`config.mk`:
```
export PLATFORM = ihp-sg13g2
export DESIGN_NAME = multicycle_ctrl
export DESIGN_NICKNAME = d
export VERILOG_FILES = /design/src/rtl/leg_ctrl_pkg.sv /design/src/rtl/ctrl_decode.sv /design/src/rtl/multicycle_ctrl.sv
export SDC_FILE = /design/constraint.sdc
export NUM_CORES = 1
export LEC_CHECK = 0
export ABC_AREA = 1
export ABC_CLOCK_PERIOD_IN_PS = 2800
export BUFFER_PORTS_ARGS = -buffer_cell sg13g2_buf_2
export CORE_ASPECT_RATIO = 0.8
export CORE_MARGIN = 20
export CORE_UTILIZATION = 41
export CTS_CLUSTER_DIAMETER = 200
export DETAILED_ROUTE_END_ITERATION = 8
export PLACE_DENSITY = 0.67
export REMOVE_ABC_BUFFERS = 1
export SLEW_MARGIN = 20
export SYNTH_ARGS = -nofsm -noshare
export SYNTH_HDL_FRONTEND = slang
export SYNTH_SLANG_ARGS = --single-unit
```
`constraint.sdc`:
```
create_clock -name clk -period 2.8 [get_ports clk]
set_clock_uncertainty 0.05 [all_clocks]
set_input_delay 0.42 -clock clk [delete_from_list [all_inputs] [get_ports clk]]
set_output_delay 0.42 -clock clk [all_outputs]
set_load 0.02 [all_outputs]
```
`src/rtl/leg_ctrl_pkg.sv`:
```
// Shared encodings for the multicycle LEGv8 control unit: FSM states, opcode
// patterns, sign-extend modes and ALU operation codes.
package leg_ctrl_pkg;

    localparam logic [2:0] ST_IDLE   = 3'd0;
    localparam logic [2:0] ST_FETCH  = 3'd1;
    localparam logic [2:0] ST_DECODE = 3'd2;
    localparam logic [2:0] ST_EXEC   = 3'd3;
    localparam logic [2:0] ST_MEM    = 3'd4;
    localparam logic [2:0] ST_WB     = 3'd5;
    localparam logic [2:0] ST_TRAP   = 3'd6;

    typedef enum logic [2:0] {
        CLS_ILL   = 3'd0,
        CLS_RTYPE = 3'd1,
        CLS_ITYPE = 3'd2,
        CLS_LDUR  = 3'd3,
        CLS_STUR  = 3'd4,
        CLS_B     = 3'd5,
        CLS_CBZ   = 3'd6
    } instr_class_e;

    // Full 11-bit opcodes, then the fixed prefixes of the wider-field formats.
    localparam logic [10:0] OP_ADD  = 11'b10001011000;
    localparam logic [10:0] OP_SUB  = 11'b11001011000;
    localparam logic [10:0] OP_AND  = 11'b10001010000;
    localparam logic [10:0] OP_ORR  = 11'b10101010000;
    localparam logic [10:0] OP_LDUR = 11'b11111000010;
    localparam logic [10:0] OP_STUR = 11'b11111000000;
    localparam logic [9:0]  OP_ADDI_HI = 10'b1001000100;
    localparam logic [9:0]  OP_SUBI_HI = 10'b1101000100;
    localparam logic [5:0]  OP_B_HI    = 6'b000101;
    localparam logic [7:0]  OP_CBZ_HI  = 8'b10110100;

    localparam logic [1:0] SEU_ALU_IMM = 2'b00;
    localparam logic [1:0] SEU_DT_ADDR = 2'b01;
    localparam logic [1:0] SEU_BR_ADDR = 2'b10;
    localparam logic [1:0] SEU_CB_ADDR = 2'b11;

    localparam logic [3:0] ALU_AND    = 4'b0000;
    localparam logic [3:0] ALU_ORR    = 4'b0001;
    localparam logic [3:0] ALU_ADD    = 4'b0010;
    localparam logic [3:0] ALU_SUB    = 4'b0110;
    localparam logic [3:0] ALU_PASS_B = 4'b0111;

    localparam logic [7:0] MEM_TMO_LAST = 8'hFF;

endpackage

```
`src/rtl/ctrl_decode.sv`:
```
// Combinational opcode classifier: IR[31:21] -> instruction class, sign-extend
// mode, ALU operation and B-operand select.
module ctrl_decode
    import leg_ctrl_pkg::*;
(
    input  logic [10:0]  opcode,
    output instr_class_e cls,
    output logic [1:0]   seu,
    output logic [3:0]   alu_op,
    output logic         alu_src,
    output logic         illegal
);

    always_comb begin
        cls     = CLS_ILL;
        seu     = SEU_ALU_IMM;
        alu_op  = ALU_AND;
        alu_src = 1'b0;
        if (opcode == OP_ADD) begin
            cls    = CLS_RTYPE;
            alu_op = ALU_ADD;
        end else if (opcode == OP_SUB) begin
            cls    = CLS_RTYPE;
            alu_op = ALU_SUB;
        end else if (opcode == OP_AND) begin
            cls    = CLS_RTYPE;
            alu_op = ALU_AND;
        end else if (opcode == OP_ORR) begin
            cls    = CLS_RTYPE;
            alu_op = ALU_ORR;
        end else if (opcode[10:1] == OP_ADDI_HI) begin
            cls     = CLS_ITYPE;
            alu_op  = ALU_ADD;
            alu_src = 1'b1;
        end else if (opcode[10:1] == OP_SUBI_HI) begin
            cls     = CLS_ITYPE;
            alu_op  = ALU_SUB;
            alu_src = 1'b1;
        end else if (opcode == OP_LDUR) begin
            cls     = CLS_LDUR;
            seu     = SEU_DT_ADDR;
            alu_op  = ALU_ADD;
            alu_src = 1'b1;
        end else if (opcode == OP_STUR) begin
            cls     = CLS_STUR;
            seu     = SEU_DT_ADDR;
            alu_op  = ALU_ADD;
            alu_src = 1'b1;
        end else if (opcode[10:5] == OP_B_HI) begin
            cls = CLS_B;
            seu = SEU_BR_ADDR;
        end else if (opcode[10:3] == OP_CBZ_HI) begin
            // CBZ tests the register by passing it through and watching zero.
            cls    = CLS_CBZ;
            seu    = SEU_CB_ADDR;
            alu_op = ALU_PASS_B;
        end
    end

    assign illegal = (cls == CLS_ILL);

endmodule

```
`src/rtl/multicycle_ctrl.sv`:
```
// Multicycle LEGv8 control FSM: sequences fetch/decode/execute/memory/write-back,
// counts retired instructions and traps on illegal opcodes or memory timeouts.
module multicycle_ctrl
    import leg_ctrl_pkg::*;
#(
    // Reset value of the retired-instruction counter.
    parameter logic [31:0] INSTRET_INIT = 32'd0
) (
    input  logic        clk,
    input  logic        reset,
    input  logic [31:0] instr,
    output logic        imem_req,
    input  logic        imem_ack,
    output logic        mem_req,
    output logic        mem_we,
    input  logic        mem_ack,
    input  logic        zero,
    output logic        ir_write,
    output logic [1:0]  seu,
    output logic [3:0]  alu_op,
    output logic        alu_src,
    output logic        reg_write,
    output logic        mem_to_reg,
    output logic        pc_write,
    output logic        pc_src,
    output logic        illegal,
    output logic [31:0] instret
);

    logic [2:0]   state_q, state_d;
    logic [10:0]  opc_q, opc_d;
    logic [7:0]   tmo_q, tmo_d;
    logic [31:0]  instret_q, instret_d;
    logic         illegal_q, illegal_d;
    logic         retire;

    instr_class_e dec_cls;
    logic [1:0]   dec_seu;
    logic [3:0]   dec_alu_op;
    logic         dec_alu_src;
    logic         dec_illegal;

    // Only the opcode field steers control; operand fields go to the datapath IR.
    logic unused_instr_bits;
    assign unused_instr_bits = ^instr[20:0];

    ctrl_decode u_decode (
        .opcode  (opc_q),
        .cls     (dec_cls),
        .seu     (dec_seu),
        .alu_op  (dec_alu_op),
        .alu_src (dec_alu_src),
        .illegal (dec_illegal)
    );

    always_comb begin
        state_d    = state_q;
        opc_d      = opc_q;
        retire     = 1'b0;
        imem_req   = 1'b0;
        mem_req    = 1'b0;
        mem_we     = 1'b0;
        ir_write   = 1'b0;
        seu        = SEU_ALU_IMM;
        alu_op     = ALU_AND;
        alu_src    = 1'b0;
        reg_write  = 1'b0;
        mem_to_reg = 1'b0;
        pc_write   = 1'b0;
        pc_src     = 1'b0;

        case (state_q)
            ST_IDLE: begin
                state_d = ST_FETCH;
            end

            ST_FETCH: begin
                imem_req = 1'b1;
                if (imem_ack) begin
                    ir_write = 1'b1;
                    pc_write = 1'b1;
                    opc_d    = instr[31:21];
                    state_d  = ST_DECODE;
                end
            end

            ST_DECODE: begin
                seu     = dec_seu;
                state_d = dec_illegal ? ST_TRAP : ST_EXEC;
            end

            ST_EXEC: begin
                seu     = dec_seu;
                alu_op  = dec_alu_op;
                alu_src = dec_alu_src;
                case (dec_cls)
                    CLS_RTYPE, CLS_ITYPE: state_d = ST_WB;
                    CLS_LDUR, CLS_STUR:   state_d = ST_MEM;
                    CLS_B: begin
                        pc_write = 1'b1;
                        pc_src   = 1'b1;
                        retire   = 1'b1;
                        state_d  = ST_FETCH;
                    end
                    CLS_CBZ: begin
                        pc_write = zero;
                        pc_src   = 1'b1;
                        retire   = 1'b1;
                        state_d  = ST_FETCH;
                    end
                    default: state_d = ST_TRAP;
                endcase
            end

            ST_MEM: begin
                seu     = dec_seu;
                alu_op  = dec_alu_op;
                alu_src = dec_alu_src;
                mem_req = 1'b1;
                mem_we  = (dec_cls == CLS_STUR);
                if (mem_ack) begin
                    if (dec_cls == CLS_LDUR) begin
                        state_d = ST_WB;
                    end else begin
                        retire  = 1'b1;
                        state_d = ST_FETCH;
                    end
                end else if (tmo_q == MEM_TMO_LAST) begin
                    state_d = ST_TRAP;
                end
            end

            ST_WB: begin
                seu        = dec_seu;
                alu_op     = dec_alu_op;
                alu_src    = dec_alu_src;
                reg_write  = 1'b1;
                mem_to_reg = (dec_cls == CLS_LDUR);
                retire     = 1'b1;
                state_d    = ST_FETCH;
            end

            ST_TRAP: begin
                state_d = ST_TRAP;
            end

            default: begin
                state_d = ST_TRAP;
            end
        endcase
    end

    // The timeout count is zero on the first MEM cycle and 255 on the 256th.
    assign tmo_d     = (state_q == ST_MEM) ? tmo_q + 8'd1 : 8'd0;
    assign instret_d = instret_q + {31'd0, retire};
    assign illegal_d = illegal_q | (state_d == ST_TRAP);

    always_ff @(posedge clk) begin
        if (reset) begin
            state_q   <= ST_IDLE;
            opc_q     <= 11'd0;
            tmo_q     <= 8'd0;
            instret_q <= INSTRET_INIT;
            illegal_q <= 1'b0;
        end else begin
            state_q   <= state_d;
            opc_q     <= opc_d;
            tmo_q     <= tmo_d;
            instret_q <= instret_d;
            illegal_q <= illegal_d;
        end
    end

    assign illegal = illegal_q;
    assign instret = instret_q;

endmodule

```
-- Yosys cells after proc, flatten, opt, wreduce, memory -nomap -nowiden
Index checks and enable logic that the tools add are counted.
- bits of input ports: 37
- memory bits (writable): 0
- bits in read-only memories: 0
- memories: 0
- logic and storage cells: 104
- bits in registers: 55
- latch bits: 0
- reductions and logical operators: 10
- mux-type cells: 62
- bitwise operators: 2
- multiply operators: 0
- divide/modulo/power cells: 0
- shift operators: 0
- equality and inequality tests: 23
- add/subtract/negate cells: 2
- magnitude comparators: 0
- operators by type and width (kind ; count):
    $eq 11x11->1 const B ; 6
    $mux 3 ; 16
    $mux 4 ; 10
    $add 32x1->32 ; 1
    $mux 2 ; 11
    $eq 10x10->1 const B ; 2
    $mux 1 ; 20
    $eq 3x3->1 const B ; 6
    $eq 8x8->1 const B ; 2
    $pmux 3 s5 ; 1
    $eq 3x2->1 const B ; 4
    $reduce_or 2->1 ; 5
    $pmux 3 s3 ; 1
    $add 8x1->8 const B ; 1
    $eq 3x1->1 const B ; 2
    $eq 6x3->1 const B ; 1
    $logic_not 3->1 ; 2
    $pmux 1 s2 ; 2
    $reduce_or 4->1 ; 1
    $pmux 1 s3 ; 1
    $reduce_or 3->1 ; 1
    $reduce_and 2->1 ; 1
    $not 1->1 ; 1
    $or 1x1->1 ; 1

-- Depth between registers and ports, before layout
Gate-level depths: netlist (run 1).
- word-level depth: 17
- mapped depth: 19

-- Cells and area by module
From an unflattened synthesis (run 1), not the netlist that was laid out.
- cell total of the unflattened synthesis: 372
- area, all modules: 5278.1 um2
- modules (own cells, without submodules) (module ; cells an instance ; area each (um2) ; sequential area each (um2) ; instances):
    multicycle_ctrl ; 316 ; 4822.6 ; 2694.4 ; 1
    ctrl_decode ; 56 ; 455.4 ; 0.0 ; 1

-- Least setup slack after synthesis (run 1)
OpenSTA, ideal clock, no wires.
- path type: flip-flop to flip-flop
- start: reg state_q[0]
- end: reg instret_q[31] (netlist: instret[31])
- buffers on the path: 0
- stages on the path, launching flop included: 17
- required time: 2630 ps
- setup slack: 465 ps
- period minus slack after synthesis: 2335 ps
- arrival: 2165 ps
- library setup time: 120 ps
- cells stage by stage: dfrbpq_1 nor2_2 nand2_2 inv_1 nand3_1 nand2_2 nand4_1 nor3_2 nand4_1 nor3_2 nand4_1 nor3_2 nand4_1 nor3_2 nand2_2 nand2b_2 nor2b_2
- longest elaborated chain between the ends: 3
- RTL lines (what ; RTL line ; RTL):
    from (decl) ; multicycle_ctrl.sv:30 ; logic [2:0] state_q, state_d;
    from (signal assigned) ; multicycle_ctrl.sv:166 ; state_q <= state_d;
    $eq 3x3->1 or $eq 3x2->1 (tied branches) ; multicycle_ctrl.sv:72 ; case (state_q)
    $pmux 1 s3 * ; multicycle_ctrl.sv:72 ;
    $add 32x1->32 * ; multicycle_ctrl.sv:155 ; assign instret_d = instret_q + {31'd0, retire};
    to (signal assigned) ; multicycle_ctrl.sv:169 ; instret_q <= instret_d;
    to (decl) ; multicycle_ctrl.sv:33 ; logic [31:0] instret_q, instret_d;
Mark *: on every way between the ends. The rest lies on a longest branch, timed or not.
A chain may end at the register's enable or synchronous reset.

-- Worst setup path in the final report (run 1)
- start: reg opc_q[9]
- end: reg instret_q[31] (netlist: instret[31])
- longest elaborated chain between the ends: 16
- RTL lines (what ; RTL line ; RTL):
    from (decl) ; multicycle_ctrl.sv:31 ; logic [10:0] opc_q, opc_d;
    from (signal assigned) ; multicycle_ctrl.sv:167 ; opc_q <= opc_d;
    $eq 8x8->1 ; ctrl_decode.sv:52 ; end else if (opcode[10:3] == OP_CBZ_HI) begin
    $mux 3 ; ctrl_decode.sv:52 ;
    $mux 3 ; ctrl_decode.sv:49 ; end else if (opcode[10:5] == OP_B_HI) begin
    $mux 3 ; ctrl_decode.sv:44 ; end else if (opcode == OP_STUR) begin
    $mux 3 ; ctrl_decode.sv:39 ; end else if (opcode == OP_LDUR) begin
    $mux 3 ; ctrl_decode.sv:35 ; end else if (opcode[10:1] == OP_SUBI_HI) begin
    $mux 3 ; ctrl_decode.sv:31 ; end else if (opcode[10:1] == OP_ADDI_HI) begin
    $mux 3 ; ctrl_decode.sv:28 ; end else if (opcode == OP_ORR) begin
    $mux 3 ; ctrl_decode.sv:25 ; end else if (opcode == OP_AND) begin
    $mux 3 ; ctrl_decode.sv:22 ; end else if (opcode == OP_SUB) begin
    $mux 3 * ; ctrl_decode.sv:19 ; if (opcode == OP_ADD) begin
    $eq 3x2->1 or $eq 3x3->1 (tied branches) ; multicycle_ctrl.sv:122, multicycle_ctrl.sv:96 ;
    $mux 1 or $reduce_or 2->1 (tied branches) ; - ;
    $mux 1 (on tied branches) ; multicycle_ctrl.sv:121, multicycle_ctrl.sv:96 ;
    $pmux 1 s3 * ; multicycle_ctrl.sv:72 ;
    $add 32x1->32 * ; multicycle_ctrl.sv:155 ;
Marks and branches as above.

==> results of run 1 <==
==> logic make-up (layout without fill, tap and decap cells) <==
logic type / after synthesis / after routing / synth area share, %
other cells: 2 / 56 / 0.285
flops: 55 / 55 / 52.9
buf+inv: 60 / 150 / 6.98
compound gates: 39 / 39 / 7.26
simple gates: 191 / 191 / 32.6
==> cells in the final DEF (no fill, tap or decap), types with 2 or more instances in the layout <==
cell type,n
nor3_2,6
nand2_2,7
nor2b_1,9
tiehi,55
buf_4,10
and2_1,5
nand2b_1,2
nand2b_2,2
inv_1,48
buf_2,63
nand4_1,8
nand2_1,36
nor2b_2,3
dfrbpq_1,54
nor2_1,58
a21oi_1,17
nor2_2,2
nand3b_1,2
nor3_1,42
buf_1,23
a221oi_1,2
o21ai_1,19
nand3_1,8
inv_2,3
inv_4,2
==> sequential cells by signal (all words and copies together) (netlist names) <==
register / cells
illegal: 1
instret: 32
opc_q: 11
state_q: 3
tmo_q: 8
==> final timing paths <==
kind / cells past startpoint / startpoint / slack, ns / end
worst max register to register: 20 / opc_q[9] / 0.23 / instret[31]
worst min register to register: 1 / tmo_q[0] / 0.23 / tmo_q[0]
worst max-delay path: 20 / opc_q[9] / 0.23 / instret[31]
worst min-delay path: 1 / tmo_q[0] / 0.23 / tmo_q[0]
==> timing repair <==
action	4_1_cts	5_1_grt
setup buffers	0	13
setup endpoints to repair	0	8
gates resized for setup	0	5
==> cell type report <==
type | instances | area share (%)
Sequential cell | 55 | 42.4
Clock buffer | 9 | 2.06
Inverter | 52 | 4.71
Tie cell | 56 | 6.39
Timing Repair Buffer | 88 | 12.2
Clock inverter | 1 | 0.0856
Multi-Input combinational cell | 230 | 32.1
==> metrics by stage <==
stage          std cells  area [um2]  utilization, %  worst slack, ns  power (mW)
2_1_floorplan        393        5430               -            0.464        1.24
3_3_place_gp         468        6090            51.8            0.177        1.30
3_5_place_dp         468        6090            51.8            0.139        1.30
4_1_cts              478        6220            53.0            0.127        1.59
5_1_grt              491        6360            54.1           0.0167        1.64
6_report             491        6360            54.1            0.234        1.57
==> report_power, final <==
group | switching [mW] | internal (mW)
registers | 0.0254 | 1.11
logic | 0.101 | 0.0521
clock network | 0.165 | 0.120
==> layer usage <==
metal	vias to the layer above	track usage, %	wire (um)
Metal3	30	10.2	4510
Metal2	1051	12.5	4780
Metal5	-	0	0
Metal1	1401	-	-
Metal4	0	0	97
==> impl_metrics.ini, run 1 <==
[floorplanning]
die_y_um = 140
die_w_um = 165
core-area_um2 = 11700
ios = 85
tap_cells = 0
die_area_um2 = 23000
rows = 25
initial_core_util_pct = 43.4

[critical_path]
crit_type = register to register
critical_path.top_delay_family = simple AND/OR/NAND/NOR gates
crit_fanout = 7
slowest_delay_ns = 0.22
cp-end-kind = register
path_cells = inv_4 > nand3_1 > nor2b_2 > nand2_2 > nand2_2 > a21oi_2 > nand2_2 > nand4_1 > nor3_2 > nand4_1 > buf_4 > nor3_2 > nand4_1 > nor3_2 > nand4_1 > nor3_2 > buf_8 > nand2_2 > nand2b_2 > nor2b_2
worst_path_max_delay_cell = dfrbpq_2
worstPathArrival_ns = 2.63
critPathLaunchType = register
crit_buf_inv = 3
cp.required_ns = 2.86

[global_routing]
grt_start_max_net_pins = 9
grt_first_pass_wirelength_mm = 14.8
grt_pass1_vias = 2475
grt_usage_pct = 5.64
grt-ovfl-total = 0
antenna_found_initial = 0

[finish]
seqCellArea_um2 = 2700
drive_gt1_share_pct = 20.6
multiInputGateArea_um2 = 2040
antenna_cells = 0
design.final.nets = 529
area_delta_synth_final_pct = 24.8
n_fill_cell = 703

[drt]
num_vias = 2482
dr.pass1.iters = 4
detail-route-antenna-nets = 0
drc = 0
wl_per_cell_um = 19.1
vias_per_cell = 5.05
drt-initial-drc-count = 109
wl_mm = 9.38

[pwr]
power.density_nw_per_um2 = 247
p_leak_nw = 355
ir_drop_mv = 4.78

[synth]
synth_common_cells = nor2_1, dfrbpq_1, inv_1
synth_flop_cell = dfrbpq_1
netlist_instances = 347
ys_seq_area_share_pct = 52.9
synth.distinct_cells = 26
syn_area_um2 = 5090
avgSynthCellArea_um2 = 14.7
yosys_warnings = 1
ys_seq_elements = 55
synth_top_area_share_pct = 52.9
yosysMostFrequentCell = nor2_1
ys_top_cells_by_area = dfrbpq_1, nor2_1, nor3_1
synth_top_area_cell = dfrbpq_1

[sta]
relSlewSlack_pct = 87.8
final-max-slew-violation-count = 0
fanout_violations = 0
fmax_mhz = 390
fin_crit_ns = 2.57
rsz0062_at_grt = false
hold_viol = 0
tns_ns = 0
worstMarginPinSlew_ns = 0.305
setup_violations = 0
period_share_pct = 91.7
worst_hold_slack_ns = 0.229

[clocking]
clock_path_buffers = 2
cts_hold_buf = 0
worstSkewPairLatency_ns = 0.23
cts.sinks = 55
cts_root_buf = buf_4
cts_tree = built
path_clk_slew_ns = 0.05
h-tree-depth = 3
cts-buffers-inserted = 9

[min_path]
hp-class = register to register

[flow_run]
drv_cap = 0

[place]
port_buffers = 62
gp_congestion = 0.508
dpl.hpwl_mm = 7.56

[run_status]
status = completed
Power figures use the tool's default switching activity.
==> run 2: changes to the inputs <==
==> constraint.sdc (replaced) <==
create_clock -name clk -period 2.8 [get_ports clk]
set_clock_uncertainty 0.05 [all_clocks]
set_input_delay 0.28 -clock clk [delete_from_list [all_inputs] [get_ports clk]]
set_output_delay 0.28 -clock clk [all_outputs]
set_load 0.02 [all_outputs]
==> impl_metrics.ini, run 2 (synthesized netlist as in run 1, its figures left out) <==
[sta]
period_share_pct = 94.4
final-max-slew-violation-count = 0
relSlewSlack_pct = 86.5
fin_crit_ns = 2.64
hold_viol = 0
setup_violations = 0
tns_ns = 0
fanout_violations = 0
worstMarginPinSlew_ns = 0.339
fmax_mhz = 378

[drt]
vias_per_cell = 5.07
drt-initial-drc-count = 126
wl_mm = 9.43
wl_per_cell_um = 19.3
drc = 0
num_vias = 2478
dr.pass1.iters = 4
detail-route-antenna-nets = 0

[finish]
final_util_pct = 53.9
design.final.nets = 527
layout_common_cells = buf_2, nor2_1, tiehi
antenna_cells = 0
drive_gt1_share_pct = 20.9
final_area_um2 = 6330
fin_cells = 489
layout_commonest_cell = buf_2
n_fill_cell = 708
area_delta_synth_final_pct = 24.3
largest_register_ffs = 32

[critical_path]
cp-end-kind = register
critPathLaunchType = register
crit_type = register to register
crit_fanout = 5
worstPathArrival_ns = 2.69
ff2ff_path_depth = 19
cp.required_ns = 2.85

[place]
dpl.hpwl_mm = 7.62
port_buffers = 62
placedInstanceArea_um2 = 6070
gp_congestion = 0.509
place_inst = 466

[clocking]
clock_path_buffers = 2
cts.sinks = 55
path_clk_slew_ns = 0.05
cts-buffers-inserted = 9
cts_tree = built
h-tree-depth = 3
cts_root_buf = buf_4
cts_hold_buf = 0
worstSkewPairLatency_ns = 0.24

[floorplanning]
die_w_um = 165
die_y_um = 140
initial_core_util_pct = 43.4
core-area_um2 = 11700
die_area_um2 = 23000
rows = 25
ios = 85
tap_cells = 0

[pwr]
power_mw = 1.57
switchingPower_mw = 0.291
clkPwrFrac_pct = 18.2
p_seq_share_pct = 72.1
power.density_nw_per_um2 = 248
switching_share_pct = 18.6
p_leak_nw = 358
p_comb_share_pct = 9.7
p_int_mw = 1.28
ir_drop_mv = 3.74

[global_routing]
grt_usage_pct = 5.56
grt_first_pass_wirelength_mm = 14.5
grt-ovfl-total = 0
grt_pass1_vias = 2413
grt_start_max_net_pins = 9
antenna_found_initial = 0

[flow_run]
drv_cap = 0

[min_path]
hp-class = input pin to register
hold_depth = 2

[run_status]
status = completed
## run 2: cell types whose count changed in the layout (fill, tap and decap cells not counted), sizes merged
cell	before	now
buf	97	95
## run 2: routing by layer
layer,wire [um],GRT usage [%],vias to the layer above
Metal5,0,0,-
Metal2,4930,13.2,1073
Metal3,4430,9.42,18
Metal4,64,0,0
Metal1,-,-,1387
## run 2: power by group through the flow
stage	clock (mW)	combinational (mW)	sequential (mW)
3_5_place_dp	0	0.148	1.15
4_1_cts	0.301	0.149	1.13
5_1_grt	0.329	0.171	1.13
6_report	0.286	0.152	1.13
3_3_place_gp	0	0.146	1.15
2_1_floorplan	0	0.0984	1.14
## run 2: what timing repair did
action	4_1_cts	5_1_grt
setup endpoints to repair	0	8
setup buffers	0	13
gates resized for setup	0	6
## run 2: final cells by class
| cell class | instances | area [um2] | area share, % |
|---|---|---|---|
| Inverter | 52 | 299 | 4.73 |
| Clock buffer | 9 | 131 | 2.06 |
| Clock inverter | 1 | 5.44 | 0.0860 |
| Sequential cell | 55 | 2700 | 42.6 |
| Timing Repair Buffer | 86 | 757 | 11.9 |
| Multi-Input combinational cell | 230 | 2030 | 32.1 |
| Tie cell | 56 | 406 | 6.42 |
## run 2: through the flow
stage,setup slack [ns],hold WS (ns)
finish,0.157,0.188
global route,-0.0293,0.167
CTS,0.104,0.175
detailed placement,0.136,0.214
global placement,0.181,0.209
floorplan,0.464,0.196
## run 2: final timing paths
path | end | slack [ns] | from
hold reg to reg | tmo_q[0] | 0.23 | tmo_q[0]
hold / removal | instret[19] | 0.19 | reset
setup / recovery | instret[27] | 0.16 | opc_q[8]
setup reg to reg | instret[27] | 0.16 | opc_q[8]
## run 2: worst max-delay path, stage by stage (launching register included)
cell      delay, ns
dfrbpq_1       0.24
nand3_1        0.14
nor2b_2        0.07
nand2_2        0.08
nand2_2        0.07
a21oi_2        0.07
nand2_2        0.05
nand4_1        0.15
nor3_2         0.17
nand4_1        0.13
buf_2          0.12
nor3_2         0.12
nand4_1        0.22
nor3_2         0.18
nand4_1        0.22
buf_2          0.14
nor2_2         0.07
and2_1         0.11
nor2_1         0.03
nor3_1         0.08
